The PDK used here is IHP SG13G2 with a modified .lib file: the timing, capacitance and power values were changed, while the .lef, .gds and wire RC files are unchanged. All results below are for the modified .lib, and differ from what the original PDK gives.

===== config.mk =====
export PLATFORM = ihp-sg13g2
export DESIGN_NAME = hilo_ctrl
export DESIGN_NICKNAME = d
export VERILOG_FILES = /design/src/rtl/hilo_ctrl_pkg.sv /design/src/rtl/hilo_ctrl.sv
export SDC_FILE = /design/constraint.sdc
export NUM_CORES = 1
export LEC_CHECK = 0
export ABC_AREA = 1
export BUFFER_PORTS_ARGS = -buffer_cell sg13g2_buf_4
export CAP_MARGIN = 10
export CORE_ASPECT_RATIO = 1.5
export CORE_MARGIN = 20
export CORE_UTILIZATION = 38
export CTS_BUF_LIST = sg13g2_buf_16
export CTS_CLUSTER_SIZE = 7
export DETAILED_ROUTE_END_ITERATION = 8
export HOLD_SLACK_MARGIN = 0.06
export LIB_FILES = /design/modified/sg13g2_stdcell_typ_1p20V_25C.lib
export PLACE_DENSITY = 0.67
export RECOVER_POWER = 100
export SLEW_MARGIN = 0
export SYNTH_ARGS = -nofsm -noshare
export SYNTH_HDL_FRONTEND = slang
export SYNTH_SLANG_ARGS = --single-unit

===== constraint.sdc =====
create_clock -name clk -period 2.77 [get_ports clk]
set_clock_uncertainty 0.15 [all_clocks]
set_input_delay 0.1385 -clock clk [delete_from_list [all_inputs] [get_ports clk]]
set_output_delay 0.1385 -clock clk [all_outputs]
set_load 0.02 [all_outputs]

===== src/rtl/hilo_ctrl_pkg.sv =====
// Shared types and constants for the HI/LO register controller that fronts the multiplier.
// Holds the FSM state encoding, data/counter widths and the read-port selection helper.
package hilo_ctrl_pkg;

  localparam int unsigned DATA_W      = 32;
  localparam int unsigned CNT_W       = 7;
  localparam int unsigned TIMEOUT_DEF = 64;

  typedef enum logic [1:0] {
    IDLE  = 2'd0,
    RUN   = 2'd1,
    DRAIN = 2'd2
  } state_e;

  // Read-port mux: HI wins over LO, and a same-cycle write to the register being read is forwarded.
  function automatic logic [DATA_W-1:0] sel_rdata(
    input logic              rd_hi,
    input logic              rd_lo,
    input logic              fwd_hi,
    input logic              fwd_lo,
    input logic [DATA_W-1:0] wdata,
    input logic [DATA_W-1:0] hi,
    input logic [DATA_W-1:0] lo
  );
    logic [DATA_W-1:0] res;
    res = '0;
    if (rd_hi) begin
      res = fwd_hi ? wdata : hi;
    end else if (rd_lo) begin
      res = fwd_lo ? wdata : lo;
    end
    return res;
  endfunction

endpackage


===== src/rtl/hilo_ctrl.sv =====
// HI/LO register file and handshake controller for an external multiplier.
// Issues MULT/MULTU, captures the first result, aborts on timeout, and serves MTHI/MTLO/MFHI/MFLO.
module hilo_ctrl
  import hilo_ctrl_pkg::*;
#(
  parameter int unsigned TIMEOUT = TIMEOUT_DEF
) (
  input  logic              clk,
  input  logic              reset_n,
  input  logic              start,
  input  logic              is_signed,
  input  logic [DATA_W-1:0] op_a,
  input  logic [DATA_W-1:0] op_b,
  output logic              mult_valid_in,
  output logic              mult_sign,
  output logic [DATA_W-1:0] mult_src_a,
  output logic [DATA_W-1:0] mult_src_b,
  input  logic              mult_valid_out,
  input  logic [DATA_W-1:0] mult_hi,
  input  logic [DATA_W-1:0] mult_lo,
  input  logic              mthi,
  input  logic              mtlo,
  input  logic [DATA_W-1:0] wdata,
  input  logic              mfhi,
  input  logic              mflo,
  output logic [DATA_W-1:0] rdata,
  output logic              stall,
  output logic              busy,
  output logic              timeout_err
);

  state_e            state, state_nxt;
  logic [DATA_W-1:0] hi, hi_nxt;
  logic [DATA_W-1:0] lo, lo_nxt;
  logic [DATA_W-1:0] src_a_nxt, src_b_nxt;
  logic              sign_nxt;
  logic [CNT_W-1:0]  cnt, cnt_nxt, cnt_inc;
  logic              err_nxt;
  logic              valid_in_nxt;
  logic              busy_nxt;
  logic              req_any;
  logic              wr_ok;
  logic              timeout_hit;

  assign req_any = start | mthi | mtlo | mfhi | mflo;
  assign stall   = (req_any && (state == RUN)) || (start && (state == DRAIN));
  assign wr_ok   = ~stall;

  // Counter reaching TIMEOUT at the end of this RUN cycle means the budget is spent.
  assign cnt_inc     = cnt + CNT_W'(1);
  assign timeout_hit = (cnt_inc == CNT_W'(TIMEOUT));

  assign rdata = sel_rdata(mfhi, mflo, mthi & wr_ok, mtlo & wr_ok, wdata, hi, lo);

  always_ff @(posedge clk or negedge reset_n) begin
    if (!reset_n) begin
      state         <= IDLE;
      hi            <= '0;
      lo            <= '0;
      cnt           <= '0;
      mult_src_a    <= '0;
      mult_src_b    <= '0;
      mult_sign     <= 1'b0;
      timeout_err   <= 1'b0;
      mult_valid_in <= 1'b0;
      busy          <= 1'b0;
    end else begin
      state         <= state_nxt;
      hi            <= hi_nxt;
      lo            <= lo_nxt;
      cnt           <= cnt_nxt;
      mult_src_a    <= src_a_nxt;
      mult_src_b    <= src_b_nxt;
      mult_sign     <= sign_nxt;
      timeout_err   <= err_nxt;
      mult_valid_in <= valid_in_nxt;
      busy          <= busy_nxt;
    end
  end

  always_comb begin
    state_nxt = state;
    hi_nxt    = hi;
    lo_nxt    = lo;
    cnt_nxt   = cnt;
    src_a_nxt = mult_src_a;
    src_b_nxt = mult_src_b;
    sign_nxt  = mult_sign;
    err_nxt   = timeout_err;

    unique case (state)
      IDLE: begin
        if (mthi && wr_ok) hi_nxt = wdata;
        if (mtlo && wr_ok) lo_nxt = wdata;
        if (start) begin
          src_a_nxt = op_a;
          src_b_nxt = op_b;
          sign_nxt  = is_signed;
          cnt_nxt   = '0;
          state_nxt = RUN;
        end
      end
      RUN: begin
        cnt_nxt = cnt_inc;
        // A result arriving on the timeout cycle still counts as success.
        if (mult_valid_out) begin
          hi_nxt    = mult_hi;
          lo_nxt    = mult_lo;
          state_nxt = DRAIN;
        end else if (timeout_hit) begin
          err_nxt   = 1'b1;
          state_nxt = DRAIN;
        end
      end
      DRAIN: begin
        if (mthi && wr_ok) hi_nxt = wdata;
        if (mtlo && wr_ok) lo_nxt = wdata;
        state_nxt = IDLE;
      end
      default: begin
        state_nxt = IDLE;
      end
    endcase

    // Handshake and status flops track the state being entered so they line up with it.
    valid_in_nxt = (state_nxt == RUN);
    busy_nxt     = (state_nxt != IDLE);
  end

endmodule


===== ihp-sg13g2_excerpts/config.mk =====
# Some lines of ihp-sg13g2/config.mk
# The design's config.mk overrides what is set with ?=.
export DONT_USE_CELLS += \
sg13g2_lgcp_1 \
sg13g2_sighold \
sg13g2_slgcp_1 \
sg13g2_dfrbp_2
export MIN_ROUTING_LAYER    ?= Metal2
export MAX_ROUTING_LAYER    ?= Metal5

===== ihp-sg13g2_excerpts/tech.lef =====
# Some lines of ihp-sg13g2/lef/sg13g2_tech.lef
LAYER Metal2
  TYPE ROUTING ;
  DIRECTION VERTICAL ;
  PITCH 0.48 ;
  WIDTH 0.20 ;
END Metal2
LAYER Metal3
  TYPE ROUTING ;
  DIRECTION HORIZONTAL ;
  PITCH 0.42 ;
  WIDTH 0.20 ;
END Metal3
LAYER Metal4
  TYPE ROUTING ;
  DIRECTION VERTICAL ;
  PITCH 0.48 ;
  WIDTH 0.20 ;
END Metal4
LAYER Metal5
  TYPE ROUTING ;
  DIRECTION HORIZONTAL ;
  PITCH 0.42 ;
  WIDTH 0.20 ;
END Metal5
# Some lines of ihp-sg13g2/lef/sg13g2_stdcell.lef
SITE CoreSite
  CLASS CORE ;
  SIZE 0.48 BY 3.78 ;
END CoreSite

===== ihp-sg13g2_excerpts/setRC.tcl =====
# Some lines of ihp-sg13g2/setRC.tcl
# kohm/um and pF/um, for estimates until the routed wires are extracted.
set_layer_rc -layer Metal2 -resistance 2.53519E-03 -capacitance 1.69121E-04
set_layer_rc -layer Metal3 -resistance 1.54329E-03 -capacitance 1.82832E-04
set_layer_rc -layer Metal4 -resistance 6.31424E-04 -capacitance 1.66454E-04
set_layer_rc -layer Metal5 -resistance 6.84051E-04 -capacitance 8.57431E-05
set_wire_rc -signal -resistance 2.07259E-03 -capacitance 1.73072E-04
set_wire_rc -clock -resistance 2.48603E-03 -capacitance 1.44812E-04

===== ihp-sg13g2_excerpts/modified/cells.lib =====
/* modified .lib (not the original values) */
/* Excerpt of the modified library that the flow read. It holds, for a selection of cell families,
   the type with the most instances after synthesis of the first run. Some cells of the worst setup
   path after synthesis of the first run are included. Some of that path's arcs have their delay
   table, with only the index points near the path's slews and loads. The other tables are samples,
   cut to their first index points. Everything else is left out. */
/* /design/modified/sg13g2_stdcell_typ_1p20V_25C.lib (modified) */
library (sg13g2_stdcell_typ_1p20V_25C) {
  delay_model : table_lookup;
  capacitive_load_unit (1,pf);
  leakage_power_unit : "1pW";
  time_unit : "1ns";
  voltage_unit : "1V";
  nom_voltage : 1.2;
  power_lut_template (POWER_7x7ds1) {
    variable_1 : input_transition_time;
    variable_2 : total_output_net_capacitance;
  }
  lu_table_template (TIMING_DELAY_7x7ds1) {
    variable_1 : input_net_transition;
    variable_2 : total_output_net_capacitance;
  }
  power_lut_template (passive_POWER_7x1ds1) {
    variable_1 : input_transition_time;
  }
  cell (sg13g2_a21oi_1) {
    area : 9.072;
    cell_leakage_power : 198.045;
    pin (Y) {
      direction : "output";
      function : "!((A1*A2)+B1)";
      timing () {
        related_pin : "A1";
        timing_sense : negative_unate;
        timing_type : combinational;
        cell_rise (TIMING_DELAY_7x7ds1) {
          index_1 ("0.0186, 0.0966");
          index_2 ("0.001, 0.0234, 0.039");
          values ( \
            "0.0539467, 0.205508, 0.309046", \
            "0.083545, 0.242836, 0.346862" \
          );
        }
      }
    }
    pin (A1) {
      direction : "input";
      capacitance : 0.00298378;
    }
    pin (A2) {
      direction : "input";
      capacitance : 0.003019;
    }
    pin (B1) {
      direction : "input";
      capacitance : 0.00284951;
    }
  }
  cell (sg13g2_and2_1) {
    area : 9.072;
    cell_leakage_power : 191.278;
    pin (X) {
      direction : "output";
      function : "(A*B)";
      timing () {
        related_pin : "A";
        timing_sense : positive_unate;
        timing_type : combinational;
        cell_rise (TIMING_DELAY_7x7ds1) {
          index_1 ("0.0186, 0.0966, 0.174");
          index_2 ("0.001, 0.0234");
          values ( \
            "0.0583418, 0.118872", \
            "0.0866687, 0.148056", \
            "0.105258, 0.167372" \
          );
        }
      }
    }
    pin (A) {
      direction : "input";
      capacitance : 0.00239001;
    }
    pin (B) {
      direction : "input";
      capacitance : 0.00238395;
    }
  }
  cell (sg13g2_buf_1) {
    area : 7.2576;
    cell_leakage_power : 152.237;
    pin (X) {
      direction : "output";
      function : "A";
      timing () {
        related_pin : "A";
        timing_sense : positive_unate;
        timing_type : combinational;
        cell_rise (TIMING_DELAY_7x7ds1) {
          index_1 ("0.0186, 0.0966");
          index_2 ("0.001, 0.0234, 0.039");
          values ( \
            "0.0472159, 0.109549, 0.150946", \
            "0.0788256, 0.141767, 0.183231" \
          );
        }
      }
    }
    pin (A) {
      direction : "input";
      capacitance : 0.0026029;
    }
  }
  cell (sg13g2_buf_2) {
    area : 9.072;
    pin (X) {
      direction : "output";
      function : "A";
      timing () {
        related_pin : "A";
        timing_sense : positive_unate;
        timing_type : combinational;
        cell_fall (TIMING_DELAY_7x7ds1) {
          index_1 ("0.0186, 0.0966");
          index_2 ("0.001, 0.0468, 0.078");
          values ( \
            "0.0579953, 0.11644, 0.149821", \
            "0.0924623, 0.152142, 0.185603" \
          );
        }
      }
    }
    pin (A) {
      direction : "input";
      capacitance : 0.00301215;
    }
  }
  cell (sg13g2_buf_8) {
    area : 23.5872;
    pin (X) {
      direction : "output";
      function : "A";
      timing () {
        related_pin : "A";
        timing_sense : positive_unate;
        timing_type : combinational;
        cell_fall (TIMING_DELAY_7x7ds1) {
          index_1 ("0.0186, 0.0966");
          index_2 ("0.001, 0.1872");
          values ( \
            "0.0598888, 0.122155", \
            "0.0951881, 0.158603" \
          );
        }
      }
    }
    pin (A) {
      direction : "input";
      capacitance : 0.00985065;
    }
  }
  cell (sg13g2_dfrbpq_1) {
    area : 48.9888;
    cell_leakage_power : 678.986;
    pin (Q) {
      direction : "output";
      function : "IQ";
      timing () {
        related_pin : "CLK";
        timing_sense : non_unate;
        timing_type : rising_edge;
        cell_rise (TIMING_DELAY_7x7ds1) {
          index_1 ("0.0186, 0.0966, 0.174");
          index_2 ("0.001, 0.0234, 0.039");
          values ( \
            "0.12036, 0.170598, 0.203951", \
            "0.14929, 0.199971, 0.233413", \
            "0.169055, 0.219643, 0.253077" \
          );
        }
      }
    }
    pin (CLK) {
      direction : "input";
      capacitance : 0.00229883;
      internal_power () {
        rise_power (passive_POWER_7x1ds1) {
          index_1 ("0.0186, 0.0966, 0.174");
          values ( \
            "0.0106049, 0.0102341, 0.0102594" \
          );
        }
      }
    }
    pin (D) {
      direction : "input";
      capacitance : 0.00117828;
    }
    pin (RESET_B) {
      direction : "input";
      capacitance : 0.00422193;
    }
    ff (IQ,IQN) {
      clear : "RESET_B'";
      clocked_on : "CLK";
      next_state : "D";
    }
  }
  cell (sg13g2_inv_1) {
    area : 5.4432;
    cell_leakage_power : 64.2633;
    pin (Y) {
      direction : "output";
      function : "!(A)";
      timing () {
        related_pin : "A";
        timing_sense : negative_unate;
        timing_type : combinational;
        cell_rise (TIMING_DELAY_7x7ds1) {
          index_1 ("0.0186, 0.0966");
          index_2 ("0.001, 0.0234, 0.039");
          values ( \
            "0.0230325, 0.0950845, 0.143513", \
            "0.0446134, 0.142664, 0.193023" \
          );
        }
      }
    }
    pin (A) {
      direction : "input";
      capacitance : 0.00260938;
    }
  }
  cell (sg13g2_mux2_1) {
    area : 18.144;
    cell_leakage_power : 290.68;
    pin (X) {
      direction : "output";
      function : "(!S*A0)+(S*A1)";
      timing () {
        related_pin : "A0";
        timing_sense : positive_unate;
        timing_type : combinational;
        cell_rise (TIMING_DELAY_7x7ds1) {
          index_1 ("0.0186, 0.0966, 0.174");
          index_2 ("0.001, 0.0234, 0.039");
          values ( \
            "0.0762072, 0.144328, 0.187146", \
            "0.110464, 0.178905, 0.221816", \
            "0.133775, 0.203078, 0.246127" \
          );
        }
      }
      internal_power () {
        related_pin : "S";
        rise_power (POWER_7x7ds1) {
          index_1 ("0.0186, 0.0966, 0.174");
          index_2 ("0.001, 0.0234");
          values ( \
            "0.00599067, 0.00624186", \
            "0.00593038, 0.00616884", \
            "0.00590979, 0.00610152" \
          );
        }
      }
    }
    pin (A0) {
      direction : "input";
      capacitance : 0.00241908;
    }
    pin (A1) {
      direction : "input";
      capacitance : 0.00250961;
    }
    pin (S) {
      direction : "input";
      capacitance : 0.00439377;
    }
  }
  cell (sg13g2_nand2_1) {
    area : 7.2576;
    cell_leakage_power : 104.807;
    pin (Y) {
      direction : "output";
      function : "!(A*B)";
      timing () {
        related_pin : "A";
        timing_sense : negative_unate;
        timing_type : combinational;
        cell_fall (TIMING_DELAY_7x7ds1) {
          index_1 ("0.0966, 0.174");
          index_2 ("0.001, 0.0234");
          values ( \
            "0.0545191, 0.170567", \
            "0.0677459, 0.207234" \
          );
        }
      }
      timing () {
        related_pin : "B";
        timing_sense : negative_unate;
        timing_type : combinational;
        cell_fall (TIMING_DELAY_7x7ds1) {
          index_1 ("0.0186, 0.0966");
          index_2 ("0.001, 0.0234");
          values ( \
            "0.0361127, 0.13202", \
            "0.0614852, 0.170012" \
          );
        }
      }
      internal_power () {
        related_pin : "B";
        rise_power (POWER_7x7ds1) {
          index_1 ("0.0186, 0.0966, 0.174");
          index_2 ("0.001, 0.0234");
          values ( \
            "0.00136189, 0.00146489", \
            "0.00125538, 0.00136985", \
            "0.0013366, 0.0013268" \
          );
        }
      }
    }
    pin (A) {
      direction : "input";
      capacitance : 0.00282821;
    }
    pin (B) {
      direction : "input";
      capacitance : 0.00291856;
    }
  }
  cell (sg13g2_nand3_1) {
    area : 9.072;
    pin (Y) {
      direction : "output";
      function : "!(A*B*C)";
      timing () {
        related_pin : "C";
        timing_sense : negative_unate;
        timing_type : combinational;
        cell_rise (TIMING_DELAY_7x7ds1) {
          index_1 ("0.0186, 0.0966");
          index_2 ("0.001, 0.0234, 0.039");
          values ( \
            "0.0323282, 0.0987709, 0.143624", \
            "0.0636062, 0.14378, 0.189566" \
          );
        }
      }
    }
    pin (A) {
      direction : "input";
      capacitance : 0.00282217;
    }
    pin (B) {
      direction : "input";
      capacitance : 0.0029493;
    }
    pin (C) {
      direction : "input";
      capacitance : 0.00291959;
    }
  }
  cell (sg13g2_nor2_1) {
    area : 7.2576;
    cell_leakage_power : 145.945;
    pin (Y) {
      direction : "output";
      function : "!(A+B)";
      timing () {
        related_pin : "A";
        timing_sense : negative_unate;
        timing_type : combinational;
        cell_rise (TIMING_DELAY_7x7ds1) {
          index_1 ("0.0186, 0.0966");
          index_2 ("0.001, 0.0234, 0.039");
          values ( \
            "0.050757, 0.20923, 0.317862", \
            "0.0793888, 0.246888, 0.355886" \
          );
        }
      }
    }
    pin (A) {
      direction : "input";
      capacitance : 0.00322312;
    }
    pin (B) {
      direction : "input";
      capacitance : 0.0030942;
    }
  }
  cell (sg13g2_o21ai_1) {
    area : 9.072;
    cell_leakage_power : 210.222;
    pin (Y) {
      direction : "output";
      function : "!((A1+A2)*B1)";
      timing () {
        related_pin : "A1";
        timing_sense : negative_unate;
        timing_type : combinational;
        cell_rise (TIMING_DELAY_7x7ds1) {
          index_1 ("0.0186, 0.0966, 0.174");
          index_2 ("0.001, 0.0234, 0.039");
          values ( \
            "0.062831, 0.210209, 0.311125", \
            "0.0896274, 0.24067, 0.341852", \
            "0.107051, 0.266739, 0.368291" \
          );
        }
      }
    }
    pin (A1) {
      direction : "input";
      capacitance : 0.00404586;
    }
    pin (A2) {
      direction : "input";
      capacitance : 0.00400872;
    }
    pin (B1) {
      direction : "input";
      capacitance : 0.00385156;
    }
  }
}

# results with the modified .lib
==> Yosys cells after proc, flatten, opt, wreduce, memory -nomap -nowiden <==
Index checks and enable logic that the tools add are counted.
{ "totals": {"ff_bits": 141, "inputBits": 169, "out_inout_bits": 101, "elab_cells": 58} }
{ "op_classes": {"n_addsub": 1, "eq_ne": 8, "mux": 16, "bitwise": 8, "reduce_logical": 15} }
{ "ops": {"columns": ["operator", "count"], "rows": [
  ["$mux W32", 8],
  ["$pmux W32 S2", 2],
  ["$pmux W7 S2", 1],
  ["$reduce_and A3 Y1", 3],
  ["$add A7 B1 Y7 const B", 1],
  ["$eq A7 B7 Y1 const B", 1],
  ["$mux W7", 1],
  ["$mux W2", 3],
  ["$reduce_bool A2 Y1", 3],
  ["$eq A2 B1 Y1 const B", 2],
  ["$logic_and A1 B1 Y1", 4],
  ["$ne A2 B1 Y1 const B", 2],
  ["$ne A2 B2 Y1 const B", 2],
  ["$or A1 B1 Y1", 4],
  ["$pmux W2 S2", 1],
  ["$reduce_and A2 Y1", 2],
  ["$and A1 B1 Y1", 2],
  ["$eq A2 B2 Y1 const B", 1],
  ["$logic_not A2 Y1", 1],
  ["$not A1 Y1", 2],
  ["$reduce_or A2 Y1", 1],
  ["$logic_or A1 B1 Y1", 1]
]} }

==> Longest topological paths before layout <==
Gate-level depths: netlist of the first run.
{ "depth": {"word_depth": 11, "ltp_mapped": 11, "mapped_depth_nobuf": 8} }

==> Worst setup path before layout of the first run <==
No wires, ideal clock.
{ "synth_timing": {"kind": "flip-flop to output port", "startpoint": "reg state[0]", "endpoint": "out rdata[10]", "t_arrival_ns": 0.966, "required_ns": 2.481, "path_slack_ns": 1.515, "stages_incl_launch_ff": 10, "path_buffers": 4, "path_cell_list": "dfrbpq_1 -> nand2b_1 -> buf_2 -> buf_8 -> nand3_1 -> buf_4 -> buf_1 -> nand2_1 -> nand3_1 -> nand2_1"} }
{ "synth_via": {"elab_chain_cells": 8} }
{ "synth_rtl": {"columns": ["element", "line", "rtl"], "rows": [
  ["start, declared", "hilo_ctrl.sv:32", "state_e state, state_nxt;"],
  ["start signal, assigned", "hilo_ctrl.sv:68", "state <= state_nxt;"],
  ["$eq A2 B1 Y1 / $eq A2 B2 Y1 (equally long branches)", "hilo_ctrl.sv:46", "assign stall = (req_any && (state == RUN)) || (start && (state == DRAIN));"],
  ["$logic_and A1 B1 Y1", "hilo_ctrl.sv:46", null],
  ["$logic_or A1 B1 Y1 *", "hilo_ctrl.sv:46", null],
  ["$not A1 Y1 *", "hilo_ctrl.sv:47", "assign wr_ok = ~stall;"],
  ["$and A1 B1 Y1", "hilo_ctrl.sv:53", "assign rdata = sel_rdata(mfhi, mflo, mthi & wr_ok, mtlo & wr_ok, wdata, hi, lo);"],
  ["$mux W32", "hilo_ctrl_pkg.sv:30", "res = fwd_lo ? wdata : lo;"],
  ["$mux W32", "hilo_ctrl_pkg.sv:29", "end else if (rd_lo) begin"],
  ["$mux W32 *", "hilo_ctrl_pkg.sv:27", "if (rd_hi) begin"],
  ["end, declared", "hilo_ctrl.sv:26", "output logic [DATA_W-1:0] rdata,"]
]} }
Every way passes the cells marked *; elsewhere a longest branch is shown, timed or not.

==> Worst setup path in the final report of the first run <==
{ "layout_timing": {"startpoint": "reg state[0]", "endpoint": "out rdata[24]"} }
Same word-level chain as after synthesis.

==> The excerpt's cells in the synthesized netlist of the first run <==
{ "synth_cells_by_type": {"columns": ["lib_cell", "count", "total_area_um2"], "rows": [
  ["nand2_1", 245, 1778.1],
  ["inv_1", 170, 925.3],
  ["dfrbpq_1", 140, 6858.4],
  ["nand3_1", 136, 1233.8],
  ["o21ai_1", 104, 943.5],
  ["mux2_1", 65, 1179.4],
  ["buf_1", 32, 232.2],
  ["buf_2", 15, 136.1],
  ["buf_8", 12, 283.0],
  ["nor2_1", 4, 29.0],
  ["a21oi_1", 1, 9.1],
  ["and2_1", 1, 9.1],
  ["types not in the excerpt (7)", 45, 489.9],
  ["total", 970, 14107.0]
]} }

==> Slew, load and delay along the worst setup path after synthesis of the first run <==
No wires, ideal clock.
{ "synth_path_start": {"kind": "flip-flop to output port", "launch_clk_at_ns": 0.0000} }
{ "synth_arcs": {"columns": ["lib_cell", "pins", "edges", "input_slew_ns", "fanout", "load_pF", "cell_delay_ns"], "rows": [
  ["dfrbpq_1", "CLK->Q", "rise->rise", 0.0000, 5, 0.0385, 0.1959],
  ["nand2b_1", "B->Y", "rise->fall", 0.1260, 1, 0.0030, 0.0788],
  ["buf_2", "A->X", "fall->fall", 0.0450, 3, 0.0176, 0.0910],
  ["buf_8", "A->X", "fall->fall", 0.0384, 10, 0.0259, 0.0772],
  ["nand3_1", "C->Y", "fall->rise", 0.0246, 1, 0.0044, 0.0451],
  ["buf_4", "A->X", "rise->rise", 0.0443, 7, 0.0231, 0.0976],
  ["buf_1", "A->X", "rise->rise", 0.0390, 10, 0.0287, 0.1320],
  ["nand2_1", "A->Y", "rise->fall", 0.1188, 1, 0.0028, 0.0682],
  ["nand3_1", "C->Y", "fall->rise", 0.0484, 1, 0.0030, 0.0508],
  ["nand2_1", "B->Y", "rise->fall", 0.0450, 1, 0.0200, 0.1297]
]} }
{ "synth_path_end": {"t_arrival_ns": 0.9663, "required_ns": 2.4815, "path_slack_ns": 1.5152} }

# results with the modified .lib
==> flow_summary.ini, run 1 <==
[run_status]
status = finished, violations left
violations = fanout limit

[timing]
setup_viol = 0
worst_pin_slew_ps = 766
slew_headroom_pct = 69.4
rsz0062_at_grt = no
tns_ps = 0
drv_slew = 0
drv_fanout = 1
fmax_ghz = 0.475
post-route-period-util_pct = 76.1
period_needed_ps = 2110
finalHoldViolCount = 0

[drt]
finalWirelength_mm = 41.2
drt_pre_antenna_iters = 5
vias = 8427
drc = 0
route.metal4.wl_mm = 1.76
viasPerCell = 5.49
antenna_left = 0
metal2Wirelength_mm = 21.7
drt_iter0_drc = 483
wl_per_cell_um = 26.8
dr_wl_metal3_mm = 17.7

[clocking]
cts_setup_buffers = 0
ctsHoldBuffers = 193
cts_tree = done
numCtsBuffers = 49
clkSlewWorstSetupHoldPaths_ps = 20
cts_sinks = 140
cts_root_buf = buf_16
clk_latency_ps = 280
ctsResizeCount = 0
cts_max_level = 5
clock_path_buffers = 3

[cells_and_area]
diodes = 0
layout-drive-gt1-share_pct = 14.7
multi_input_area_um2 = 5480
fin_nets = 1694
areaGrowthSynthToFinish_pct = 60.7
seqCellArea_um2 = 6860
fillerInstances = 1801
design_area_um2 = 22700

[yosys]
synth_compound_area_share_pct = 6.75
synth_mux_area_share_pct = 8.36
syn_area_um2 = 14100
yosysUniqueCellTypes = 19
yosys_warnings = 1
synth_comb_area_leader = simple AND/OR/NAND/NOR gates
synthCells = 970
synth-simple-area-share_pct = 24.5
synth_seq_area_share_pct = 48.6
synth.ff_latch_count = 140
synthXorXnorAreaFrac_pct = 0
synth_nets = 1139
syn_area_per_cell_um2 = 14.5

[power_and_ir_drop]
peakVddDrop_mv = 10.8
p_leak_uw = 1.37
power_density_nw_per_um2 = 440

[worst_setup_path]
crit_family = simple AND/OR/NAND/NOR gates
critPathSlowestCell = dfrbpq_1
cp_num_buf_inv = 4
critPathMaxStageDelay_ps = 180
path_common_cell = nand2_1
cp_cell_sequence = nand2b_1 > nand2_1 > nand2_1 > buf_1 > nand2_1 > buf_1 > buf_1 > nand2_1 > nand3_1 > nand2_1 > buf_1
crit_type = register to output pin
crit_path_end_kind = output pin
reg2reg_slack_ps = 740
path_max_fanout = 8
arrival_ps = 1820
critPathRequiredTime_ps = 2480
critPathLaunchType = register

[placement]
portBuffers = 269
gp_congestion = 0.611
place.detailed.hpwl_mm = 30.2
placed_area_um2 = 18100

[die]
die_y_um = 276
num_io_pins = 270
die_w_um = 197
coreArea_um2 = 36200
rows = 61
initial_core_util_pct = 39.0
taps = 0
die-area_um2 = 54500

[global_routing]
use_metal3_pct = 15.0
busiest_layer = Metal2
grt_max_degree = 17
grt_pass1_vias = 8672
gr-usage-metal2_pct = 26.2
grt_usage_pct = 10.0
grt_overflow = 0
antenna_found_initial = 0
use_metal4_pct = 0.113
grt_pass1_wl_mm = 62.5

[flow_run]
maxCapViolations = 0

[worst_hold_path]
hp-class = register to register
-- report_power, final --
part / switching (uW) / internal, uW
Sequential: 254 / 3750
Clock: 930 / 2360
Combinational: 1600 / 1080
-- cell type report --
class                   count  area share (%)
multi-input cells         594            24.2
inverters                 173            4.16
clock inverters            12           0.288
clock buffers              49            9.80
flip-flops and latches    140            30.2
repair buffers            567            31.3
-- through the flow --
stage | total power [uW] | hold WS [ps] | instances | utilization (%) | setup WS (ps)
global placement | 6620 | 79.7 | 1281 | 49.9 | 1040
global route | 10500 | 98.4 | 1535 | 62.7 | 444
detailed placement | 6660 | 86.6 | 1281 | 49.9 | 1010
floorplan | 5470 | 63.2 | 970 | - | 1520
finish | 9990 | 77.1 | 1535 | 62.7 | 663
CTS | 10300 | 74.0 | 1535 | 65.0 | 701
-- flip-flops by register name, indices dropped and copies added, names as in the netlist --
| register | cells |
|---|---|
| cnt | 7 |
| mult_sign | 1 |
| state | 2 |
| mult_src_a | 32 |
| mult_src_b | 32 |
| busy | 1 |
| lo | 32 |
| hi | 32 |
| timeout_err | 1 |
-- worst register-to-register path: cells and delay by family, from the launching register on --
| family | cells | stage delay, ps |
|---|---|---|
| buf+inv | 5 | 1210 |
| simple gates | 3 | 310 |
| flops | 1 | 170 |
| compound gates | 2 | 110 |
-- cell usage in the layout (no fill, tap or decap) --
| cell type | instances |
|---|---|
| a21oi_1 | 1 |
| and2_1 | 1 |
| buf_1 | 202 |
| buf_16 | 49 |
| buf_2 | 2 |
| buf_4 | 170 |
| dfrbpq_1 | 140 |
| dlygate4sd3_1 | 193 |
| inv_1 | 184 |
| inv_2 | 1 |
| mux2_1 | 65 |
| nand2_1 | 272 |
| nand2_2 | 3 |
| nand2b_1 | 4 |
| nand3_1 | 136 |
| nor2_1 | 5 |
| nor2_2 | 1 |
| nor2b_1 | 1 |
| nor3_1 | 1 |
| o21ai_1 | 104 |
-- cells in the mapped netlist --
cell,n,area share [%]
nand2_1,245,13
inv_1,170,6.6
dfrbpq_1,140,49
nand3_1,136,8.7
o21ai_1,104,6.7
mux2_1,65,8.4
buf_1,32,1.6
nand2_2,30,2.3
buf_2,15,0.96
buf_8,12,2.0
buf_4,4,0.41
nand2b_1,4,0.26
nor2_1,4,0.21
inv_2,3,0.15
nor2_2,2,0.15
a21oi_1,1,0.064
and2_1,1,0.064
nor2b_1,1,0.064
nor3_2,1,0.12
-- per-layer routing --
metal / vias up / part of all wire (%)
Metal1: 4270 / -
Metal2: 3888 / 53
Metal3: 267 / 43
Metal4: 2 / 4.3
Metal5: - / 0.024
-- worst paths after layout --
kind                              from       endpoint  cells after the start
min reg2reg                timeout_err    timeout_err                      1
min                        timeout_err    timeout_err                      1
min in group asynchronous      reset_n          hi[3]                      2
max reg2reg                   state[0]          hi[3]                     10
max in group asynchronous      reset_n  mult_src_a[3]                      5
max                           state[0]      rdata[24]                     11
-- logic make-up (layout without fill, tap and decap cells) --
kind of cell	count (synthesis)	after routing
buffers and inverters	236	801
multiplexers	65	65
flip-flops	140	140
AND/OR/NAND/NOR	424	424
AO/OA/AOI/OAI	105	105
(Power assumes the default switching activity.)
==> inputs of run 2 (changes only) <==
--- a/config.mk
+++ b/config.mk
@@ -5,7 +5,7 @@
 export SDC_FILE = /design/constraint.sdc
 export NUM_CORES = 1
 export LEC_CHECK = 0
-export ABC_AREA = 1
+export ABC_AREA = 0
 export BUFFER_PORTS_ARGS = -buffer_cell sg13g2_buf_4
 export CAP_MARGIN = 10
 export CORE_ASPECT_RATIO = 1.5
@@ -16,7 +16,7 @@
 export DETAILED_ROUTE_END_ITERATION = 8
 export HOLD_SLACK_MARGIN = 0.06
 export LIB_FILES = /design/modified/sg13g2_stdcell_typ_1p20V_25C.lib
-export PLACE_DENSITY = 0.67
+export PLACE_DENSITY = 0.71
 export RECOVER_POWER = 100
 export SLEW_MARGIN = 0
 export SYNTH_ARGS = -nofsm -noshare
==> constraint.sdc (replaced) <==
create_clock -name clk -period 1.8 [get_ports clk]
set_clock_uncertainty 0.15 [all_clocks]
set_input_delay 0.09 -clock clk [delete_from_list [all_inputs] [get_ports clk]]
set_output_delay 0.09 -clock clk [all_outputs]
set_load 0.02 [all_outputs]
# results with the modified .lib
==> flow_summary.ini, run 2 <==
[worst_setup_path]
cp_num_buf_inv = 6
crit_path_end_kind = output pin
arrival_ps = 1480
path_common_cell = buf_4
critPathLaunchType = input port
critPathRequiredTime_ps = 1560
critPathMaxStageDelay_ps = 350
crit_type = input port to output pin
path_max_fanout = 8
reg2reg_slack_ps = 90
critPathSlowestCell = dlygate4sd3_1
crit_family = buffers and inverters
cp_cell_sequence = dlygate4sd3_1 > buf_4 > nand3b_1 > buf_1 > and3_2 > buf_4 > buf_4 > nand3_1 > nand4_1 > buf_4

[drt]
route.metal4.wl_mm = 1.93
viasPerCell = 5.85
antenna_left = 0
wl_per_cell_um = 30.0
dr_wl_metal3_mm = 16.1
drt_pre_antenna_iters = 4
metal2Wirelength_mm = 20.6
drt_iter0_drc = 452
finalWirelength_mm = 38.7
vias = 7547
drc = 0

[cells_and_area]
areaGrowthSynthToFinish_pct = 67.5
fin_nets = 1450
fillerInstances = 1545
multi_input_area_um2 = 5090
seqCellArea_um2 = 6860
diodes = 0
design_area_um2 = 21700
layout-drive-gt1-share_pct = 20.3
layout_common_cells = buf_1, dlygate4sd3_1, buf_4
final_common_cell = buf_1

[flow_run]
maxCapViolations = 0

[timing]
period_needed_ps = 1720
setup_viol = 0
finalHoldViolCount = 0
fmax_ghz = 0.582
rsz0062_at_grt = no
post-route-period-util_pct = 95.5
drv_fanout = 1
drv_slew = 0
tns_ps = 0
fin_ws_ps = 81.4
slew_headroom_pct = 75.3
worst_pin_slew_ps = 620

[die]
rows = 59
taps = 0
die_y_um = 266
die_w_um = 191
die-area_um2 = 50800
num_io_pins = 270
initial_core_util_pct = 38.7
coreArea_um2 = 33500

[power_and_ir_drop]
total_power_uw = 15000
peakVddDrop_mv = 11.4
p_leak_uw = 1.27
power_density_nw_per_um2 = 691

[placement]
place.detailed.hpwl_mm = 27.7
portBuffers = 269
pre_cts_slack_ps = 237
gp_congestion = 0.587
placed_area_um2 = 16900

[global_routing]
grt_overflow = 0
antenna_found_initial = 0
grt_max_degree = 17
grt_pass1_vias = 7799
grt_pass1_wl_mm = 57.9
grt_usage_pct = 10.1

[clocking]
cts_max_level = 5
cts_sinks = 140
numCtsBuffers = 49
cts_root_buf = buf_16
clock_path_buffers = 3
cts_tree = done
clkSlewWorstSetupHoldPaths_ps = 20
clk_latency_ps = 280

[yosys]
yosys.area.top_type = dfrbpq_1
synth_nets = 877
yosys-top-cells-area = dfrbpq_1, nand3_1, mux2_1
synthCells = 708
syn_area_per_cell_um2 = 18.3
yosysMostFrequentCell = dfrbpq_1
synth_top_area_share_pct = 52.9
synthTopCellsByCount = dfrbpq_1, nand3_1, o21ai_1
synth_seq_area_share_pct = 52.9
yosys_warnings = 1
syn_area_um2 = 13000
synth_top_flop_cell = dfrbpq_1
synth.ff_latch_count = 140
yosysUniqueCellTypes = 27

[run_status]
violations = fanout limit
status = finished, violations left

[worst_hold_path]
hp-class = register to register
-- run 2: worst register-to-register path, delay by kind of cell (launching register included) --
family	cells	stage delay, ps
AND/OR/NAND/NOR	1	230
buffers and inverters	4	840
AO/OA/AOI/OAI	2	210
flip-flops	1	190
-- run 2: routing by layer --
| layer | part of all wire, % | up-vias | track usage (%) |
|---|---|---|---|
| Metal5 | 0.059 | - | 0 |
| Metal4 | 5.0 | 6 | 0.649 |
| Metal3 | 42 | 262 | 14.6 |
| Metal2 | 53 | 3462 | 26.7 |
| Metal1 | - | 3817 | - |
-- run 2: area by class of cell --
type | instances | share of cell area, %
Clock buffer | 49 | 10.2
Clock inverter | 12 | 0.301
Inverter | 5 | 0.125
Multi-Input combinational cell | 497 | 23.4
Sequential cell | 140 | 31.6
Timing Repair Buffer | 588 | 34.3
-- run 2: cells by family (layout without fill, tap and decap cells) --
family	after synthesis	count (layout)	synth area share [%]
flops	140	140	52.9
xor+xnor	1	1	0.112
mux	65	65	9.10
buf+inv	71	654	7.72
compound gates	149	149	10.6
simple gates	282	282	19.6
-- run 2: final timing paths --
kind,endpoint,cells after the start,from
setup reg to reg,lo[21],7,state[0]
hold / removal,lo[30],2,lo[30]
min in group asynchronous,mult_sign,2,reset_n
hold reg to reg,lo[30],2,lo[30]
max in group asynchronous,mult_src_a[7],5,reset_n
setup / recovery,rdata[25],10,start
-- run 2: repair_timing --
action / in CTS / in global routing
hold buffers: 189 / 0
gates resized for setup: 1 / 15
endpoints found under the setup margin: 26 / 43
endpoints found under the hold margin: 158 / 0
setup buffers: 1 / 4
pin swaps: 1 / 4
-- run 2: metrics by stage --
| step | cells | utilization [%] | hold WS (ps) |
|---|---|---|---|
| after floorplan | 708 | - | 14.7 |
| after global placement | 1036 | 50.5 | 72.7 |
| after detailed placement | 1036 | 50.5 | 76.2 |
| after CTS | 1287 | 66.6 | 82.1 |
| after global routing | 1291 | 64.7 | 91.3 |
| final | 1291 | 64.7 | 80.8 |
-- run 2: power by group --
group	internal, uW	switching, uW	total [uW]
Combinational	1630	2090	3720
Sequential	5760	472	6240
Clock	3640	1400	5040
==> inputs of run 3 (changes only) <==
==> constraint.sdc (replaced) <==
create_clock -name clk -period 1.5 [get_ports clk]
set_clock_uncertainty 0.15 [all_clocks]
set_input_delay 0.075 -clock clk [delete_from_list [all_inputs] [get_ports clk]]
set_output_delay 0.075 -clock clk [all_outputs]
set_load 0.02 [all_outputs]
# results with the modified .lib
==> flow_summary.ini, run 3 (synthesized netlist as in run 2, its figures left out) <==
[clocking]
cts_tree = done
cts_sinks = 140
numCtsBuffers = 49
clk_latency_ps = 280
cts_root_buf = buf_16
clock_path_buffers = 3
cts_max_level = 5
clkSlewWorstSetupHoldPaths_ps = 20

[worst_setup_path]
cp_num_buf_inv = 4
crit_path_end_kind = output pin
path_max_fanout = 7
critPathMaxStageDelay_ps = 210
reg2reg_slack_ps = 20
arrival_ps = 1280
reg2regPathDepth = 6
crit_type = register to output pin
critPathLaunch = state[0]
critPathLaunchType = register
worstReg2RegEnd = hi[31]
critPathRequiredTime_ps = 1270
path_common_cell = buf_4
crit_family = buffers and inverters
critPathSlowestCell = nand4_1
cp_cell_sequence = nand3b_1 > buf_4 > nand3_1 > buf_4 > buf_8 > nand3_1 > nand4_1 > buf_4
reg2reg_from = state[0]

[cells_and_area]
multi_input_area_um2 = 5080
fin_nets = 1451
final_common_cell = buf_4
final_cells = 1292
layout_common_cells = buf_4, buf_1, dlygate4sd3_1
diodes = 0
layout-drive-gt1-share_pct = 23.1
fillerInstances = 1537
areaGrowthSynthToFinish_pct = 69.1
seqCellArea_um2 = 6860

[drt]
drt_iter0_drc = 311
drt_pre_antenna_iters = 4
viasPerCell = 5.77
antenna_left = 0
drc = 0
finalWirelength_mm = 38.1
wl_per_cell_um = 29.5
vias = 7453

[power_and_ir_drop]
power_density_nw_per_um2 = 818
p_leak_uw = 1.26
peakVddDrop_mv = 50.6

[run_status]
status = finished, violations left
violations = fanout limit, setup timing

[placement]
dp.cells = 1045
pre_cts_slack_ps = 106
gp_congestion = 0.583
place.detailed.hpwl_mm = 27.6
portBuffers = 269

[timing]
rsz0062_at_grt = yes
fmax_ghz = 0.663
drv_slew = 0
slew_headroom_pct = 82.9
drv_fanout = 1
finalHoldViolCount = 0
fin_ws_ps = -8.86
post-route-period-util_pct = 101
period_needed_ps = 1510
setup_viol = 1
worst_pin_slew_ps = 428
hold_slack_ps = 79.4

[die]
coreArea_um2 = 33500
num_io_pins = 270
die_w_um = 191
taps = 0
die_y_um = 266
die-area_um2 = 50800
initial_core_util_pct = 38.7
rows = 59

[worst_hold_path]
hold_end = hi[0]
hp-start = hi[0]
hp-class = register to register
hold_depth = 2

[global_routing]
grt_max_degree = 17
grt_pass1_vias = 7873
antenna_found_initial = 0
grt_overflow = 0
grt_pass1_wl_mm = 56.7
grt_usage_pct = 9.91

[flow_run]
maxCapViolations = 0
==> run 3: cell count changes in the layout (fill, tap and decap cells not counted), moves of 2 or more <==
cell	before	now
buf_4	187	212
dfrbpq_1	140	138
buf_1	191	181
buf_16	49	51
buf_8	4	15
dfrbpq_2	0	2
buf_2	17	15
dlygate4sd3_1	189	164
==> run 3: final cells by class <==
cell class	count	area share [%]
clock buffer	49	10.1
clock inverter	12	0.298
inverter	5	0.124
multi-input combinational	497	23.2
sequential	140	31.3
timing repair buffer	589	34.9
==> run 3: worst min-delay path, delay by kind of cell (launching register included) <==
| family | cells | cell delay, ps |
|---|---|---|
| flip-flops | 1 | 130 |
| AND/OR/NAND/NOR | 1 | 40 |
| AO/OA/AOI/OAI | 1 | 30 |
==> run 3: metal layers <==
layer   global-route usage (%)  vias up  wire [um]
Metal1                       -     3813          -
Metal2                    25.9     3453      20400
Metal3                    14.7      187      16400
Metal4                   0.400        0       1270
Metal5                       0        -          0
==> run 3: repair_timing <==
item,CTS,global route
setup buffers,17,10
endpoints found under the setup margin,32,68
resized for setup,32,19
cloned,0,0
pin swaps,20,25
hold buffers,164,0
hold endpoints to repair,148,0
==> run 3: through the flow <==
step,cell area (um2),utilization [%],TNS (ps),power [uW]
after floorplan,13000,-,0,9800
after global placement,17000,50.7,0,11800
after detailed placement,17000,50.7,0,11800
after CTS,22200,66.4,-136,18300
after global routing,21900,65.4,-5600,18700
final,21900,65.4,-8.86,17900
==> run 3: worst max-delay path by stage <==
| stage | slack (ps) | endpoint | depth (start not counted) |
|---|---|---|---|
| 2_1_floorplan | 330 | rdata[10] | 7 |
| 3_3_place_gp | 150 | hi[7] | 6 |
| 3_5_place_dp | 110 | hi[7] | 6 |
| 4_1_cts | -30 | rdata[0] | 6 |
| 5_1_grt | -110 | rdata[0] | 8 |
| 6_report | -9 | rdata[0] | 8 |
==> run 3: power by group <==
| part | internal [uW] | total, uW | switching [uW] |
|---|---|---|---|
| registers | 6920 | 7470 | 552 |
| clock network | 4360 | 6030 | 1660 |
| logic | 1890 | 4410 | 2520 |
| total | 13200 | 17900 | 4730 |
